File: src/rtl/conv_pkg.sv
// Shared types and constants for the convolver stream adapter.
// The optional ReLU clamp in conv_stream_adapter is enabled by defining CONV_ADAPTER_RELU_EN.
package conv_pkg;

    typedef enum logic [1:0] {
        ST_IDLE  = 2'd0,
        ST_RUN   = 2'd1,
        ST_FLUSH = 2'd2
    } conv_state_e;

    localparam int unsigned CONV_N      = 4;
    localparam int unsigned CONV_K_SIZE = 3;

    function automatic int unsigned out_dim(input int unsigned n, input int unsigned k);
        return n - k + 1;
    endfunction

    function automatic int unsigned out_count(input int unsigned n, input int unsigned k);
        return out_dim(n, k) * out_dim(n, k);
    endfunction

    // Index width that stays at least one bit for degenerate sizes.
    function automatic int unsigned width_of(input int unsigned v);
        return (v > 1) ? $clog2(v) : 1;
    endfunction

    localparam int unsigned OUT_DIM   = out_dim(CONV_N, CONV_K_SIZE);
    localparam int unsigned OUT_COUNT = out_count(CONV_N, CONV_K_SIZE);

endpackage

File: src/rtl/conv_out_fifo.sv
// Synchronous first-word-fall-through FIFO holding cropped results plus their frame-last bit.
module conv_out_fifo
    import conv_pkg::*;
#(
    parameter int unsigned WIDTH = 17,
    parameter int unsigned DEPTH = 8
) (
    input  logic             clk,
    input  logic             rst,
    input  logic             wr_en,
    input  logic [WIDTH-1:0] wr_data,
    input  logic             rd_en,
    output logic [WIDTH-1:0] rd_data,
    output logic             full,
    output logic             empty
);

    localparam int unsigned AW    = width_of(DEPTH);
    localparam int unsigned CNT_W = $clog2(DEPTH) + 1;

    logic [WIDTH-1:0] mem_q [DEPTH];
    logic [WIDTH-1:0] mem_d [DEPTH];
    logic [AW-1:0]    wr_ptr_q, wr_ptr_d;
    logic [AW-1:0]    rd_ptr_q, rd_ptr_d;
    logic [CNT_W-1:0] count_q, count_d;
    logic             do_wr, do_rd;

    assign full    = (count_q == CNT_W'(DEPTH));
    assign empty   = (count_q == '0);
    assign rd_data = mem_q[rd_ptr_q];

    always_comb begin
        do_wr = wr_en & ~full;
        do_rd = rd_en & ~empty;
        // Pointers wrap for free because DEPTH is a power of two.
        wr_ptr_d = wr_ptr_q + AW'(do_wr);
        rd_ptr_d = rd_ptr_q + AW'(do_rd);
        count_d  = count_q + CNT_W'(do_wr) - CNT_W'(do_rd);
        mem_d    = mem_q;
        if (do_wr) begin
            mem_d[wr_ptr_q] = wr_data;
        end
    end

    always_ff @(posedge clk) begin
        if (rst) begin
            wr_ptr_q <= '0;
            rd_ptr_q <= '0;
            count_q  <= '0;
        end else begin
            wr_ptr_q <= wr_ptr_d;
            rd_ptr_q <= rd_ptr_d;
            count_q  <= count_d;
        end
    end

    always_ff @(posedge clk) begin
        mem_q <= mem_d;
    end

endmodule

File: src/rtl/conv_stream_adapter.sv
// Stream wrapper around a KxK line-buffered convolver: feeds pixels, crops valid windows, buffers results.
// Define CONV_ADAPTER_RELU_EN to clamp negative results to zero before buffering.
module conv_stream_adapter
    import conv_pkg::*;
#(
    parameter int unsigned N          = 4,
    parameter int unsigned K_SIZE     = 3,
    parameter int unsigned DATA_WIDTH = 16,
    parameter int unsigned LAT        = 1,
    parameter int unsigned FIFO_DEPTH = 8
) (
    input  logic                  clk,
    input  logic                  rst,
    input  logic [DATA_WIDTH-1:0] s_data,
    input  logic                  s_valid,
    output logic                  s_ready,
    output logic                  conv_en,
    output logic [DATA_WIDTH-1:0] conv_data,
    input  logic [DATA_WIDTH-1:0] conv_result,
    output logic [DATA_WIDTH-1:0] m_data,
    output logic                  m_valid,
    output logic                  m_last,
    input  logic                  m_ready
);

    localparam int unsigned CW = width_of(N);
    localparam int unsigned LW = (LAT > 0) ? LAT : 1;
    localparam int unsigned FW = width_of(LAT);
    localparam logic [CW-1:0] LAST_IDX  = CW'(N - 1);
    localparam logic [CW-1:0] FIRST_VLD = CW'(K_SIZE - 1);
    localparam logic [FW-1:0] FLUSH_END = FW'((LAT > 0) ? LAT - 1 : 0);

    conv_state_e          state_q, state_d;
    logic [CW-1:0]        row_q, row_d;
    logic [CW-1:0]        col_q, col_d;
    logic [FW-1:0]        flush_cnt_q, flush_cnt_d;
    logic [LW-1:0]        flag_pipe_q, flag_pipe_d;
    logic [LW-1:0]        last_pipe_q, last_pipe_d;
    logic                 accept, frame_end, pos_flag, pos_last;
    logic                 out_flag, out_last;
    logic                 fifo_full, fifo_empty, fifo_wr;
    logic [DATA_WIDTH-1:0] wr_value;
    logic [DATA_WIDTH:0]  fifo_wdata, fifo_rdata;

    // State register
    always_ff @(posedge clk) begin
        if (rst) begin
            state_q <= ST_IDLE;
        end else begin
            state_q <= state_d;
        end
    end

    // Next-state logic
    always_comb begin
        state_d = state_q;
        case (state_q)
            ST_IDLE:  state_d = ST_RUN;
            ST_RUN: begin
                if (accept && frame_end) begin
                    state_d = (LAT == 0) ? ST_RUN : ST_FLUSH;
                end
            end
            ST_FLUSH: begin
                if (conv_en && (flush_cnt_q == FLUSH_END)) begin
                    state_d = ST_RUN;
                end
            end
            default:  state_d = ST_IDLE;
        endcase
    end

    // Output logic
    always_comb begin
        s_ready   = 1'b0;
        conv_en   = 1'b0;
        conv_data = '0;
        case (state_q)
            ST_RUN: begin
                s_ready   = ~fifo_full;
                conv_en   = s_valid & ~fifo_full;
                conv_data = s_data;
            end
            ST_FLUSH: begin
                conv_en = ~fifo_full;
            end
            default: ;
        endcase
    end

    assign accept    = (state_q == ST_RUN) && conv_en;
    assign frame_end = (row_q == LAST_IDX) && (col_q == LAST_IDX);
    assign pos_flag  = (state_q == ST_RUN) && (row_q >= FIRST_VLD) && (col_q >= FIRST_VLD);
    assign pos_last  = (state_q == ST_RUN) && frame_end;

    // Wrapping on the last pixel leaves row/col at zero, ready for the frame after the flush.
    always_comb begin
        row_d       = row_q;
        col_d       = col_q;
        flush_cnt_d = flush_cnt_q;
        if (accept) begin
            if (col_q == LAST_IDX) begin
                col_d = '0;
                row_d = (row_q == LAST_IDX) ? '0 : row_q + CW'(1);
            end else begin
                col_d = col_q + CW'(1);
            end
        end
        if ((state_q == ST_FLUSH) && conv_en) begin
            flush_cnt_d = (flush_cnt_q == FLUSH_END) ? '0 : flush_cnt_q + FW'(1);
        end
    end

    always_comb begin
        flag_pipe_d = flag_pipe_q;
        last_pipe_d = last_pipe_q;
        if (conv_en) begin
            flag_pipe_d[0] = pos_flag;
            last_pipe_d[0] = pos_last;
            for (int unsigned i = 1; i < LW; i++) begin
                flag_pipe_d[i] = flag_pipe_q[i-1];
                last_pipe_d[i] = last_pipe_q[i-1];
            end
        end
    end

    always_ff @(posedge clk) begin
        if (rst) begin
            row_q       <= '0;
            col_q       <= '0;
            flush_cnt_q <= '0;
            flag_pipe_q <= '0;
            last_pipe_q <= '0;
        end else begin
            row_q       <= row_d;
            col_q       <= col_d;
            flush_cnt_q <= flush_cnt_d;
            flag_pipe_q <= flag_pipe_d;
            last_pipe_q <= last_pipe_d;
        end
    end

    // The result on conv_result belongs to the pixel whose flag is leaving the pipe.
    assign out_flag = (LAT == 0) ? pos_flag : flag_pipe_q[LW-1];
    assign out_last = (LAT == 0) ? pos_last : last_pipe_q[LW-1];
    assign fifo_wr  = conv_en & out_flag;

`ifdef CONV_ADAPTER_RELU_EN
    assign wr_value = conv_result[DATA_WIDTH-1] ? '0 : conv_result;
`else
    assign wr_value = conv_result;
`endif

    assign fifo_wdata = {out_last, wr_value};

    conv_out_fifo #(
        .WIDTH (DATA_WIDTH + 1),
        .DEPTH (FIFO_DEPTH)
    ) u_fifo (
        .clk     (clk),
        .rst     (rst),
        .wr_en   (fifo_wr),
        .wr_data (fifo_wdata),
        .rd_en   (m_ready),
        .rd_data (fifo_rdata),
        .full    (fifo_full),
        .empty   (fifo_empty)
    );

    assign m_valid = ~fifo_empty;
    assign m_data  = fifo_empty ? '0 : fifo_rdata[DATA_WIDTH-1:0];
    assign m_last  = ~fifo_empty & fifo_rdata[DATA_WIDTH];

endmodule

File: config.mk
export PLATFORM = asap7
export DESIGN_NAME = conv_stream_adapter
export DESIGN_NICKNAME = d
export VERILOG_FILES = /design/src/rtl/conv_pkg.sv /design/src/rtl/conv_out_fifo.sv /design/src/rtl/conv_stream_adapter.sv
export SDC_FILE = /design/constraint.sdc
export NUM_CORES = 1
export LEC_CHECK = 0
export BUFFER_PORTS_ARGS = -buffer_cell BUFx2_ASAP7_75t_R
export CAP_MARGIN = 15
export CELL_PAD_IN_SITES_DETAIL_PLACEMENT = 0
export CELL_PAD_IN_SITES_GLOBAL_PLACEMENT = 1
export CORE_ASPECT_RATIO = 2
export CORE_MARGIN = 1
export CORE_UTILIZATION = 47
export CORNER = TC
export DETAILED_ROUTE_END_ITERATION = 8
export PLACE_DENSITY = 0.89
export SYNTH_ARGS = -nofsm -noshare
export SYNTH_HDL_FRONTEND = slang
export SYNTH_SLANG_ARGS = --single-unit
File: constraint.sdc
# times in ps, capacitances in fF
create_clock -name clk -period 314 [get_ports clk]
set_input_delay 47.1 -clock clk [delete_from_list [all_inputs] [get_ports clk]]
set_output_delay 47.1 -clock clk [all_outputs]
set_load 1 [all_outputs]
File: asap7_excerpts/config.mk
# Excerpt of asap7/config.mk
# A value set with ?= is a default, which the design's own settings replace.
export DONT_USE_CELLS          = *x1p*_ASAP7* *xp*_ASAP7*
export DONT_USE_CELLS          += SDF* ICG*
export MIN_ROUTING_LAYER       ?= M2
export MIN_CLK_ROUTING_LAYER   ?= M4
export MAX_ROUTING_LAYER       ?= M7
File: asap7_excerpts/tech.lef
# Excerpt of asap7/lef/asap7_tech_1x_201209.lef
LAYER M1
  TYPE ROUTING ;
  DIRECTION VERTICAL ;
  PITCH 0.036 ;
  WIDTH 0.018 ;
END M1
LAYER M2
  TYPE ROUTING ;
  DIRECTION HORIZONTAL ;
  WIDTH 0.018 ;
  PITCH 0.045 0.036 ;
END M2
LAYER M3
  TYPE ROUTING ;
  DIRECTION VERTICAL ;
  PITCH 0.036 ;
  WIDTH 0.018 ;
END M3
LAYER M4
  TYPE ROUTING ;
  DIRECTION HORIZONTAL ;
  PITCH 0.048 ;
  WIDTH 0.024 ;
END M4
LAYER M5
  TYPE ROUTING ;
  DIRECTION VERTICAL ;
  PITCH 0.048 ;
  WIDTH 0.024 ;
END M5
LAYER M6
  TYPE ROUTING ;
  DIRECTION HORIZONTAL ;
  PITCH 0.064 ;
  WIDTH 0.032 ;
END M6
LAYER M7
  TYPE ROUTING ;
  DIRECTION VERTICAL ;
  PITCH 0.064 ;
  WIDTH 0.032 ;
  TYPE ROUTING ;
  DIRECTION VERTICAL ;
END M7
# Excerpt of asap7/lef/asap7sc7p5t_28_R_1x_220121a.lef
SITE asap7sc7p5t
  CLASS CORE ;
  SIZE 0.054 BY 0.270 ;
END asap7sc7p5t
File: asap7_excerpts/setRC.tcl
# Excerpt of asap7/setRC.tcl
# Resistance in kohm and capacitance in fF, per um of wire. Final timing uses extracted values instead.
set_layer_rc -layer M2 -resistance 4.62311E-02 -capacitance 1.84542E-01
set_layer_rc -layer M3 -resistance 3.63251E-02 -capacitance 1.53955E-01
set_layer_rc -layer M4 -resistance 2.03083E-02 -capacitance 1.89434E-01
set_layer_rc -layer M5 -resistance 1.93005E-02 -capacitance 1.71593E-01
set_layer_rc -layer M6 -resistance 1.18619E-02 -capacitance 1.76146E-01
set_layer_rc -layer M7 -resistance 1.25311E-02 -capacitance 1.47030E-01
set_wire_rc -signal -resistance 3.23151E-02 -capacitance 1.73323E-01
set_wire_rc -clock -resistance 5.13971E-02 -capacitance 1.44549E-01
File: asap7_excerpts/cells.lib
/* Excerpt of the cell library that the flow read, with its values unchanged. Cells: for some kinds
   of gate, the type with the most instances after synthesis (run 1). It also covers part of the
   worst setup path after synthesis (run 1). Some of that path's arcs have their delay table, in
   full. Where several tables fit an arc's edges, the slowest sets its delay; tables that set no
   delay on this path are left out. The other tables are samples, cut to their first index points.
   Units and nominal conditions, the same in each file, are given once. Other cells, attributes and
   tables are omitted. */
/* asap7/lib/NLDM/asap7sc7p5t_INVBUF_RVT_TT_nldm_220122.lib.gz */
library (asap7sc7p5t_INVBUF_RVT_TT_nldm_211120) {
  delay_model : table_lookup;
  capacitive_load_unit (1,ff);
  leakage_power_unit : "1pW";
  time_unit : "1ps";
  voltage_unit : "1V";
  nom_temperature : 25;
  nom_voltage : 0.7;
  operating_conditions (PVT_0P7V_25C) {
    process : 1;
    temperature : 25;
    voltage : 0.7;
  }
  cell (INVx1_ASAP7_75t_R) {
    area : 0.04374;
    leakage_power () {
      value : 51.1588;
    }
    pin (Y) {
      direction : output;
      function : "!A";
    }
    pin (A) {
      direction : input;
      capacitance : 0.619928;
    }
  }
}
/* asap7/lib/NLDM/asap7sc7p5t_SEQ_RVT_TT_nldm_220123.lib */
library (asap7sc7p5t_SEQ_RVT_TT_nldm_220123) {
  power_lut_template (passive_power_template_7x1) {
    variable_1 : input_transition_time;
  }
  cell (DFFHQNx1_ASAP7_75t_R) {
    area : 0.2916;
    leakage_power () {
      value : 229.737;
    }
    pin (QN) {
      direction : output;
      function : "IQN";
    }
    pin (CLK) {
      direction : input;
      capacitance : 0.474736;
      internal_power () {
        when : "(!D * !QN)";
        fall_power (passive_power_template_7x1) {
          index_1 ("5, 10");
          values ( \
            "0.573837, 0.570405" \
          );
        }
      }
    }
    pin (D) {
      direction : input;
      capacitance : 0.558822;
    }
    ff (IQN,IQNN) {
      clocked_on : "CLK";
      next_state : "!D";
    }
  }
}
/* asap7/lib/NLDM/asap7sc7p5t_SIMPLE_RVT_TT_nldm_211120.lib.gz */
library (asap7sc7p5t_SIMPLE_RVT_TT_nldm_211120) {
  lu_table_template (delay_template_7x7_x1) {
    variable_1 : input_net_transition;
    variable_2 : total_output_net_capacitance;
  }
  cell (AND2x2_ASAP7_75t_R) {
    area : 0.08748;
    pin (Y) {
      direction : output;
      function : "(A * B)";
      timing () {
        related_pin : "B";
        timing_sense : positive_unate;
        timing_type : combinational;
        cell_rise (delay_template_7x7_x1) {
          index_1 ("5, 10, 20, 40, 80, 160, 320");
          index_2 ("1.44, 2.88, 5.76, 11.52, 23.04, 46.08, 92.16");
          values ( \
            "19.3874, 22.9997, 29.2926, 41.028, 63.9819, 109.645, 200.823", \
            "21.042, 24.6474, 30.9179, 42.684, 65.5665, 111.298, 202.421", \
            "24.0901, 27.6689, 33.958, 45.7099, 68.6626, 114.338, 205.529", \
            "29.1856, 32.8519, 39.2134, 50.9233, 73.883, 119.549, 210.757", \
            "35.9253, 39.6315, 46.0417, 57.8838, 80.9535, 126.654, 217.862", \
            "44.7857, 48.6958, 55.1477, 66.9493, 90.0904, 136.087, 227.247", \
            "55.5272, 59.9823, 66.7524, 78.5316, 101.355, 147.208, 238.648" \
          );
        }
      }
    }
    pin (A) {
      direction : input;
      capacitance : 0.483326;
    }
    pin (B) {
      direction : input;
      capacitance : 0.526322;
    }
  }
  cell (AND3x1_ASAP7_75t_R) {
    area : 0.08748;
    leakage_power () {
      value : 100.76;
    }
    pin (Y) {
      direction : output;
      function : "(A * B * C)";
    }
    pin (A) {
      direction : input;
      capacitance : 0.589755;
    }
    pin (B) {
      direction : input;
      capacitance : 0.553015;
    }
    pin (C) {
      direction : input;
      capacitance : 0.55229;
    }
  }
  cell (FAx1_ASAP7_75t_R) {
    area : 0.20412;
    pin (CON) {
      direction : output;
      function : "(!A * !B) + (!A * !CI) + (!B * !CI)";
      timing () {
        related_pin : "CI";
        timing_sense : negative_unate;
        timing_type : combinational;
        when : "(!A * B)";
        cell_rise (delay_template_7x7_x1) {
          index_1 ("5, 10, 20, 40, 80, 160, 320");
          index_2 ("0.72, 1.44, 2.88, 5.76, 11.52, 23.04, 46.08");
          values ( \
            "18.5292, 24.3588, 35.7799, 58.4032, 103.493, 193.529, 373.62", \
            "20.0723, 25.8776, 37.3081, 60.1437, 105.255, 195.299, 375.353", \
            "23.0903, 28.9828, 40.3977, 63.193, 108.287, 198.24, 378.392", \
            "29.4827, 35.5839, 47.0042, 69.6555, 114.823, 204.723, 384.704", \
            "38.4409, 46.6601, 60.2238, 83.0802, 127.573, 217.715, 398.184", \
            "50.8361, 61.5532, 79.7082, 108.747, 155.583, 244.996, 424.536", \
            "67.4513, 81.5754, 105.874, 144.815, 205.82, 300.854, 479.231" \
          );
        }
      }
    }
    pin (SN) {
      direction : output;
      function : "(A * B * !CI) + (A * !B * CI) + (!A * B * CI) + (!A * !B * !CI)";
    }
    pin (A) {
      direction : input;
      capacitance : 1.82696;
    }
    pin (B) {
      direction : input;
      capacitance : 1.99671;
    }
    pin (CI) {
      direction : input;
      capacitance : 1.49446;
    }
  }
  cell (NOR2x1_ASAP7_75t_R) {
    area : 0.08748;
    pin (Y) {
      direction : output;
      function : "(!A * !B)";
      timing () {
        related_pin : "A";
        timing_sense : negative_unate;
        timing_type : combinational;
        cell_fall (delay_template_7x7_x1) {
          index_1 ("5, 10, 20, 40, 80, 160, 320");
          index_2 ("0.72, 1.44, 2.88, 5.76, 11.52, 23.04, 46.08");
          values ( \
            "8.83461, 11.2902, 16.0554, 25.5098, 44.2262, 81.657, 156.35", \
            "10.4794, 12.9493, 17.715, 27.2421, 45.9406, 83.2895, 157.99", \
            "13.661, 16.4268, 21.2972, 30.6636, 49.3392, 86.7716, 161.498", \
            "18.1092, 21.9899, 28.065, 37.7846, 56.781, 93.8669, 168.34", \
            "24.4864, 29.4085, 37.7984, 50.833, 71.2877, 108.57, 182.611", \
            "33.0952, 39.8485, 51.2644, 69.1063, 96.1583, 137.733, 211.773", \
            "45.3213, 54.3711, 69.6452, 93.8672, 130.264, 186.34, 269.013" \
          );
        }
      }
    }
    pin (A) {
      direction : input;
      capacitance : 1.00136;
    }
    pin (B) {
      direction : input;
      capacitance : 1.01718;
    }
  }
}
# Word-level counts from Yosys, hierarchy flattened
# Index checks and enable logic that the tools add are counted.
# totals
inputBits	36
output_inout_bits	36
register_bits	155
wordCells	75
# op_classes
eq_ne	7
bitwise_logic	10
reduce_logical	13
add_sub_neg	7
n_lt_le_gt_ge	5
muxes	16
# op_table
cell	count
$bwmux 136	1
$bmux 17 s3	1
$demux 17 s3	1
$mux 17	3
$mux 16	2
$logic_and 1x1->1	9
$ge 4x4->1 const B	2
$mux 2	4
$not 3->4	2
$add 3x1->3	2
$eq 2x2->1 const B	3
$pmux 2 s3	1
$and 1x1->1	5
$add 2x1->2 const B	2
$add 4x1->4	1
$eq 4x4->1 const B	1
$ge 2x2->1 const B	2
$logic_not 4->1	1
$lt 4x1->1 const B	1
$ne 2x2->1 const B	2
$reduce_and 2->1	2
$sub 4x1->4	1
$not 1->1	3
$eq 2x1->1 const B	1
4 further kinds	5

# Longest topological paths before layout
# Gate-level depths: netlist (run 1).
# depth
depth_word	8
depth_mapped	9
depth_no_buf	8

# Modules after synthesis
# A second synthesis (run 1) with hierarchy kept.
# unflattened
cells_unflattened	933
hier_area_um2	110.429
# modules_own_cells
module	area_each_um2	cells_each	seq_area_each_um2	instances
conv_out_fifo	101.666	852	42.574	1
conv_stream_adapter	8.763	81	2.333	1

# Worst setup path before layout (run 1)
# No wires, ideal clock.
# synth_path
kind	register to register
startpoint	register u_fifo.count_q[1]
endpoint	register u_fifo.count_q[2]
path_buffers	0
stages_incl_launch_ff	8
t_arrival_ps	285.3
period_less_slack_ps	302.5
setup_ps	17.2
path_slack_ps	11.5
required_ps	296.8
path_cell_list	DFFHQNx1 AND4x1 NOR2x1 AND2x2 FAx1 XNOR2x2 XNOR2x2 AND2x2
# synth_between
elab_chain_cells	8
word_cells_on_any_way	11
cone_classes	add/sub: 2; eq/ne: 1; mux: 1; bitwise: 6; reduce/logical: 1
# synth_lines
element	line	rtl
start: declaration	conv_out_fifo.sv:25	logic [CNT_W-1:0] count_q, count_d;
start signal: assignment	conv_out_fifo.sv:53	count_q <= count_d;
$eq 4x4->1	conv_out_fifo.sv:28	assign full = (count_q == CNT_W'(DEPTH));
$not 1->1	conv_out_fifo.sv:33, conv_stream_adapter.sv:81, conv_stream_adapter.sv:85	
$and 1x1->1	conv_stream_adapter.sv:81	conv_en = s_valid & ~fifo_full;
$pmux 1 s2	conv_stream_adapter.sv:78	case (state_q)
$and 1x1->1	conv_stream_adapter.sv:146	assign fifo_wr = conv_en & out_flag;
$and 1x1->1	conv_out_fifo.sv:33	do_wr = wr_en & ~full;
$add 4x1->4	conv_out_fifo.sv:38	count_d = count_q + CNT_W'(do_wr) - CNT_W'(do_rd);
$sub 4x1->4 *	conv_out_fifo.sv:38	
# Every way passes the cells marked *; elsewhere a longest branch is shown, timed or not.
# A chain may end at the register's enable or synchronous reset.

# Final worst setup path (run 1)
# layout_path
startpoint	register u_fifo.rd_ptr_q[0]
endpoint	output m_data[2]
# layout_between
elab_chain_cells	5
# layout_lines
element	line	rtl
start: declaration	conv_out_fifo.sv:24	logic [AW-1:0] rd_ptr_q, rd_ptr_d;
start signal: assignment	conv_out_fifo.sv:52	rd_ptr_q <= rd_ptr_d;
$not 3->4 (not written as such)	conv_out_fifo.sv:30	assign rd_data = mem_q[rd_ptr_q];
$bmux 17 s3	conv_out_fifo.sv:30	
$mux 17 (not written as such) (2 in series)	conv_out_fifo.sv:30	
$mux 16	conv_stream_adapter.sv:171	assign m_data = fifo_empty ? '0 : fifo_rdata[DATA_WIDTH-1:0];
end: declaration	conv_stream_adapter.sv:20	output logic [DATA_WIDTH-1:0] m_data,
# No other way between the ends. The select of a mux whose other input is x is not followed.

# Use of the excerpt's cells after synthesis (run 1)
# synth_cells_by_type
lib_cell	count	total_area_um2
DFFHQNx1	154	44.906
INVx1	131	5.730
AND3x1	103	9.010
AND2x2	15	1.312
NOR2x1	6	0.525
FAx1	1	0.204
other types (29)	518	51.074
all cells	928	112.762

# Cell delays on the worst setup path before layout (run 1)
# No wires, ideal clock.
# synth_path_start
kind	register to register
launch_clock_arrival_ps	0.0
# synth_path_arcs
lib_cell	pins	edge_in_out	input_transition_ps	fanout	load_cap_fF	cell_delay_ps	t_out_ps
DFFHQNx1	CLK->QN	rise->rise	0.0	6	5.42	69.7	69.7
AND4x1	C->Y	rise->rise	58.0	6	4.63	56.5	126.2
NOR2x1	A->Y	rise->fall	48.2	2	1.49	23.7	150.0
AND2x2	B->Y	fall->fall	24.3	1	1.49	25.9	175.8
FAx1	CI->CON	fall->rise	10.3	1	0.94	21.9	197.8
XNOR2x2	B->Y	rise->fall	43.3	1	0.84	41.1	238.9
XNOR2x2	B->Y	fall->rise	10.1	1	0.53	27.7	266.6
AND2x2	B->Y	rise->rise	9.6	1	0.56	18.7	285.3
# synth_path_end
t_arrival_ps	285.3
required_ps	296.8
path_slack_ps	11.5

==> run summary, run 1 <==
- **mean instance size in the synthesized netlist** 0.122 sq um
- **Cells after Synth** 928
- **cell-internal power** 1.56 mW
- **CP Max Fanout** 8
- **# Max-Cap Violations** 0
- **Reg2Reg Depth** 10
- **setup repair after global routing missed its margin** yes
- **leading area contributor after synthesis** DFFHQNx1_ASAP7_75t_R
- **CTS tree** built
- **yosys warns** 1
- **Bufs on Longest Clock Path** 2
- **fraction of power consumed by the clock network** 0.370
- **TritonRoute pass-1 iters** 4
- **die boundary height** 23.9 um
- **DRC violation count after routing** 0
- **area added between synthesis and finish** 20.3%
- **GRT Total Usage** 0.111
- **sw power** 0.598 mW
- **dpl hpwl** 1.79 mm
- **startpoint class of the critical path** register
- **count of routing violations after the opening detailed-route iteration** 134
- **Crit. End Element** primary output
- **async set or reset register ratio after synthesis** 0
- **worst hold path class** in2reg
- **die boundary width** 13.0 um
- **Post-DRT Antenna Nets** 0
- **combinational share of power** 0.338
- **htree depth** 4
- **post-DR vias/cell** 7.44
- **violations in the final reports** setup timing
- **critical path's largest stage delay** 74 ps
- **Final Hold Violating Endpoints** 0
- **number of buffers created by CTS** 17
- **summed instance area of the synthesized netlist** 113 sq um
- **data arrival time of the critical path** 337 ps
- **Cell Pwr Density** 15,900 mW/mm^2
- **sequential area share after synthesis** 0.398
- **synthesized net count** 965
- **grt total ovfl** 0
- **Sw Share** 0.277
- **leakage power** 142 nW
- **most instantiated cells after synthesis** DFFHQNx1_ASAP7_75t_R, INVx1_ASAP7_75t_R, AND3x1_ASAP7_75t_R
- **number of instances on the worst hold path** 2
- **worst relative slew slack** 0.471
- **kind of critical path** reg2out
- **global-route wire length before repair** 4.23 mm
- **clock transition at the registers of the reported paths** 12 ps
- **average wire per cell in the routed design** 2.41 um
- **cell family contributing the most delay on the critical path** buffers and inverters
- **number of failing setup endpoints in the final timing report** 18
- **hold slack final** 2.05 ps
- **row cnt** 80
- **DIE AREA** 310 sq um
- **count of cell instances traversed by the critical path** 7
- **leading post-synthesis cells by cell area** DFFHQNx1_ASAP7_75t_R, AND3x1_ASAP7_75t_R, OA211x2_ASAP7_75t_R, AO21x1_ASAP7_75t_R, NAND2x1_ASAP7_75t_R
- **shortest period the worst path allows** 384 ps
- **number of different library cells in the post-synthesis netlist** 35
- **crit path max-delay cell type** DFFHQNx3_ASAP7_75t_R
- **post-layout worst setup margin** -70.2 ps
- **total vias in the final route** 8,841
- **area of the placeable core** 236 sq um
- **buffer and inverter count on the worst path** 4
- **peak clock frequency supported by timing** 2600 MHz
- **Final Wtd Congestion** 0.557
- **clock latency of the later-clocked register in the worst-skew pair** 79 ps
- **post-route core utilization** 0.576
- **root buffer selected by CTS** BUFx8_ASAP7_75t_R
- **routed wire length** 2.86 mm
- **worst-path cell chain** BUFx6f, BUFx12f, BUFx16f, OA211x2, OR3x1, AND3x1, BUFx3
- **maximum number of pins on one net before global-route repair** 72
- **I/O pin count** 72
- **Clock Skews** 6.12 ps
- **synthesis-stage register bit count** 154
- **predominant post-synthesis flop cell** DFFHQNx1_ASAP7_75t_R
- **Final Slew Violations** 0
- **final cycle utilization of the critical path** 1.22
- **number of global-route vias before repair** 7,839
- **CP required** 267 ps
- **top-count cell post-synth** DFFHQNx1_ASAP7_75t_R
- **Flop pwr share** 0.292
- **clock sinks** 154
- **run status** finished, violations left
- **number of buffer cells added on primary ports** 71
- **maximum ir drop on the vdd rail** 12.4 mV
- **Total Nets Final** 1,052
- **worst-margin pin slew** 169 ps
- **layout cell share with drive strength beyond 1** 0.350
- **area share of the largest cell type after synthesis** 0.398
- **starting density of the core** 0.479
- **Ant. Diodes** 0
worst reg2reg max path, delay by kind of cell (launching register included):
family                     cells  stage delay (ps)
xor gates and xnor gates       2               70
DFF                            1               54
and+or+nand+nor                3               54
AOI/OAI and AO/OA              2               49
buffers and inverters          2               43
adders and majority gates      1               24
metrics by stage:
stage	TNS, ps	cell area [sq um]	total power, mW	setup WS [ps]	std cells
final	-1007	136	2.16	-70.2	1188
after global routing	-1143	136	2.21	-75.0	1188
after CTS	-941	133	2.08	-63.1	1178
after detailed placement	0	121	1.22	13.7	1121
after global placement	0	121	1.21	13.9	1121
after floorplan	0	113	1.06	11.5	928
cells by family after synthesis:
group	Yosys count	synth area share
AOI/OAI and AO/OA	250	0.234
and+or+nand+nor	306	0.248
DFF	154	0.398
xor gates and xnor gates	9	0.0128
adders and majority gates	1	0.00181
buffers and inverters	208	0.105
power by group through the flow:
stage | registers (mW) | logic (mW) | clock network (mW)
after CTS | 0.631 | 0.652 | 0.801
after global placement | 0.650 | 0.562 | 0
after detailed placement | 0.651 | 0.566 | 0
after global routing | 0.630 | 0.758 | 0.819
final | 0.630 | 0.730 | 0.799
after floorplan | 0.647 | 0.414 | 0
layout by cell type (no fill, tap or decap), drive strengths merged:
| master | n |
|---|---|
| AO31 | 2 |
| AND2 | 16 |
| OA211 | 71 |
| XOR2 | 2 |
| XNOR2 | 7 |
| OR4 | 20 |
| OR2 | 3 |
| DFFHQN | 154 |
| INV | 139 |
| OA31 | 1 |
| OR5 | 2 |
| AND4 | 19 |
| AND5 | 1 |
| AO211 | 3 |
| AOI21 | 24 |
| AND3 | 104 |
| NOR3 | 2 |
| NAND2 | 74 |
| OA21 | 45 |
| OR3 | 58 |
| NAND3 | 1 |
| OA22 | 1 |
| NOR2 | 6 |
| FA | 1 |
| BUF | 169 |
| AO21 | 103 |
state kept, by name (all words and copies together) (netlist names):
register / cells
u_fifo.wr_ptr_q: 3
last_pipe_q: 1
u_fifo.mem_q: 136
flag_pipe_q: 1
u_fifo.rd_ptr_q: 3
state_q: 2
row_q: 2
u_fifo.count_q: 4
col_q: 2
per-layer routing:
layer  routed length, um  global-route usage  vias to the layer above  part of all wire
M7                     0                   0                        -                 0
M6                     0                   0                        0                 0
M5                    66              0.0265                        0             0.023
M4                   320              0.0319                       43              0.11
M3                  1580               0.254                      648              0.55
M2                   893               0.221                     4811              0.31
M1                     -                   -                     3339                 -
final cells by class:
cell class                 instances  area, sq um
fill                            1238          100
multi-input combinational        566         57.1
sequential                       154         45.0
timing repair buffer             141         14.7
clock buffer                      28         7.90
inverter                         135         6.01
tap                              160         4.67
clock inverter                     4        0.350
path summary, 6_finish.rpt:
kind	endpoint	slack, ps	start
setup / recovery	m_data[2]	-70	u_fifo.rd_ptr_q[0]$_SDFF_PP0_
setup reg to reg	u_fifo.count_q[2]$_SDFF_PP0_	11	u_fifo.count_q[0]$_SDFF_PP0_
hold reg to reg	u_fifo.mem_q[101]$_DFFE_PP_	56	u_fifo.mem_q[101]$_DFFE_PP_
hold / removal	u_fifo.mem_q[125]$_DFFE_PP_	2	conv_result[6]
repair_timing:
item,in CTS,in global routing
hold buffers,8,0
resized for setup,29,32
setup buffers,13,5
pin swaps,11,27
gates cloned,4,6
endpoints found under the setup margin,20,20
endpoints found under the hold margin,10,0
(Power assumes the default switching activity.)
==> inputs of run 2 (changes only) <==
- SETUP_SLACK_MARGIN: default -> 2.0
==> run summary, run 2 (synthesis results as in run 1) <==
- **die boundary width** 13.0 um, unchanged
- **Clock Skews** 6.11 ps, -0.00738 ps
- **setup repair after global routing missed its margin** yes
- **violations in the final reports** setup timing
- **Cell Pwr Density** 15,900 mW/mm^2, about the same
- **Final Hold Violating Endpoints** 0, unchanged
- **Bufs on Longest Clock Path** 2, unchanged
- **row cnt** 80, unchanged
- **CP Max Fanout** 8, unchanged
- **Reg2Reg Depth** 10, unchanged
- **shortest period the worst path allows** 384 ps, -0.447 ps
- **number of buffer cells added on primary ports** 71, unchanged
- **kind of critical path** reg2out
- **Setup TNS** -1030 ps, -22.6 ps
- **fill cell instance count of the final layout** 1,236, -0.16%
- **area added between synthesis and finish** 20.3%, about the same
- **average wire per cell in the routed design** 2.42 um, +0.31%
- **# Max-Cap Violations** 0, unchanged
- **global-route wire length before repair** 4.23 mm, about the same
- **layout cell share with drive strength beyond 1** 0.351, +0.000973
- **CTS tree** built
- **power consumption** 2.16 mW, about the same
- **worst hold path class** in2reg
- **clock sinks** 154, unchanged
- **leading cell type in the layout, fill and taps excluded** DFFHQNx1_ASAP7_75t_R
- **I/O pin count** 72, unchanged
- **number of instances on the worst hold path** 2, unchanged
- **post-route core utilization** 0.576, about the same
- **maximum number of pins on one net before global-route repair** 72, unchanged
- **DRC violation count after routing** 0, unchanged
- **most flop-heavy register** u_fifo.mem_q
- **max FFs per register** 136, unchanged
- **Ant. Diodes** 0, unchanged
- **TritonRoute pass-1 iters** 4, unchanged
- **final cycle utilization of the critical path** 1.22, -0.00142
- **count of routing violations after the opening detailed-route iteration** 144, +7.5%
- **post-DR vias/cell** 7.43, -0.20%
- **Top Registers** u_fifo.mem_q: 136 flops, u_fifo.count_q: 4 flops
- **dpl hpwl** 1.79 mm, unchanged
- **run status** finished, violations left
- **total vias in the final route** 8,823, -0.20%
- **grt total ovfl** 0, unchanged
- **starting density of the core** 0.479, unchanged
- **clock transition at the registers of the reported paths** 13 ps, about the same
- **number of failing setup endpoints in the final timing report** 19, +1
- **startpoint of the worst-slack reg-to-reg timing path** u_fifo.count_q[0]$_SDFF_PP0_
- **routed wire length** 2.87 mm, +0.31%
- **leakage power** 142 nW, about the same
- **worst-path cell chain** BUFx6f, BUFx12f, BUFx16f, OA211x2, OR3x1, AND3x1, BUFx3
- **DIE AREA** 310 sq um, unchanged
- **root buffer selected by CTS** BUFx8_ASAP7_75t_R
- **leading cell types in the layout, fill and taps excluded** DFFHQNx1_ASAP7_75t_R, INVx1_ASAP7_75t_R, AND3x1_ASAP7_75t_R, AO21x1_ASAP7_75t_R, OA211x2_ASAP7_75t_R
- **data arrival time of the critical path** 337 ps, about the same
- **post-layout worst setup margin** -69.8 ps, +0.447 ps
- **CP required** 267 ps, about the same
- **Final Wtd Congestion** 0.557, unchanged
- **number of global-route vias before repair** 7,853, +0.18%
- **Final Slew Violations** 0, unchanged
- **Crit. End Element** primary output
- **peak clock frequency supported by timing** 2610 MHz, +0.12%
- **Total Nets Final** 1,052, unchanged
- **critical hold path startpoint** conv_result[12]
- **crit path max-delay cell type** DFFHQNx3_ASAP7_75t_R
- **number of buffers created by CTS** 17, unchanged
- **worst relative slew slack** 0.471, +0.000614
- **start point of the critical path** u_fifo.rd_ptr_q[0]$_SDFF_PP0_
- **startpoint class of the critical path** register
- **htree depth** 4, unchanged
- **die boundary height** 23.9 um, unchanged
- **GRT Total Usage** 0.111, about the same
- **Post-DRT Antenna Nets** 0, unchanged
- **maximum ir drop on the vdd rail** 12.4 mV, -0.22%
- **hold slack final** 2.38 ps, +0.326 ps
- **clock latency of the later-clocked register in the worst-skew pair** 79 ps, about the same
- **worst-margin pin slew** 169 ps, -0.197 ps
- **Post-Place Setup Slack** 13.7 ps, unchanged
- **critical path's largest stage delay** 74 ps, about the same
- **area of the placeable core** 236 sq um, unchanged
-- run 2: cell type report --
cell class,count,area [sq um],area share
multi-input cells,566,57.1,0.421
well taps,160,4.67,0.0344
flip-flops and latches,154,45.0,0.331
repair buffers,141,14.7,0.108
inverters,135,6.01,0.0443
clock inverters,4,0.350,0.00258
clock buffers,28,7.90,0.0582
-- run 2: metal layers --
| layer | track usage | wire length [um] | vias to the layer above |
|---|---|---|---|
| M4 | 0.0319 | 324 | 46 |
| M7 | 0 | 0 | - |
| M5 | 0.0265 | 57 | 0 |
| M1 | - | - | 3339 |
| M2 | 0.221 | 900 | 4821 |
| M6 | 0 | 0 | 0 |
| M3 | 0.254 | 1590 | 617 |
-- run 2: final timing paths --
| check | endpoint | slack (ps) |
|---|---|---|
| worst max-delay path | m_data[2] | -70 |
| worst min-delay path | u_fifo.mem_q[131]$_DFFE_PP_ | 2 |
| worst max register to register | u_fifo.count_q[2]$_SDFF_PP0_ | 10 |
| worst min register to register | u_fifo.mem_q[101]$_DFFE_PP_ | 56 |
-- run 2: what timing repair did --
item | in CTS | in global routing
resized for setup | 31 | 32
setup buffers | 13 | 6
hold buffers | 8 | 0
pin swaps | 11 | 31
endpoints found under the setup margin | 20 | 20
hold endpoints to repair | 10 | 0
cloned | 4 | 6
-- run 2: through the flow --
step / instances / area (sq um)
after floorplan: 928 / 113
after global placement: 1121 / 121
after detailed placement: 1121 / 121
after CTS: 1178 / 133
after global routing: 1188 / 136
final: 1188 / 136
-- run 2: worst max-delay path: cells and delay by family (launching register included) --
| kind | cells | cell delay, ps |
|---|---|---|
| buffers and inverters | 4 | 93 |
| AND/OR/NAND/NOR | 2 | 54 |
| flip-flops | 1 | 74 |
| AO/OA/AOI/OAI | 1 | 31 |
-- run 2: power breakdown --
| group | switching (mW) | leakage [nW] | total [mW] | internal [mW] |
|---|---|---|---|---|
| clock network | 0.260 | 12.8 | 0.799 | 0.539 |
| registers | 0.0147 | 33.9 | 0.630 | 0.615 |
| logic | 0.324 | 95.0 | 0.732 | 0.408 |
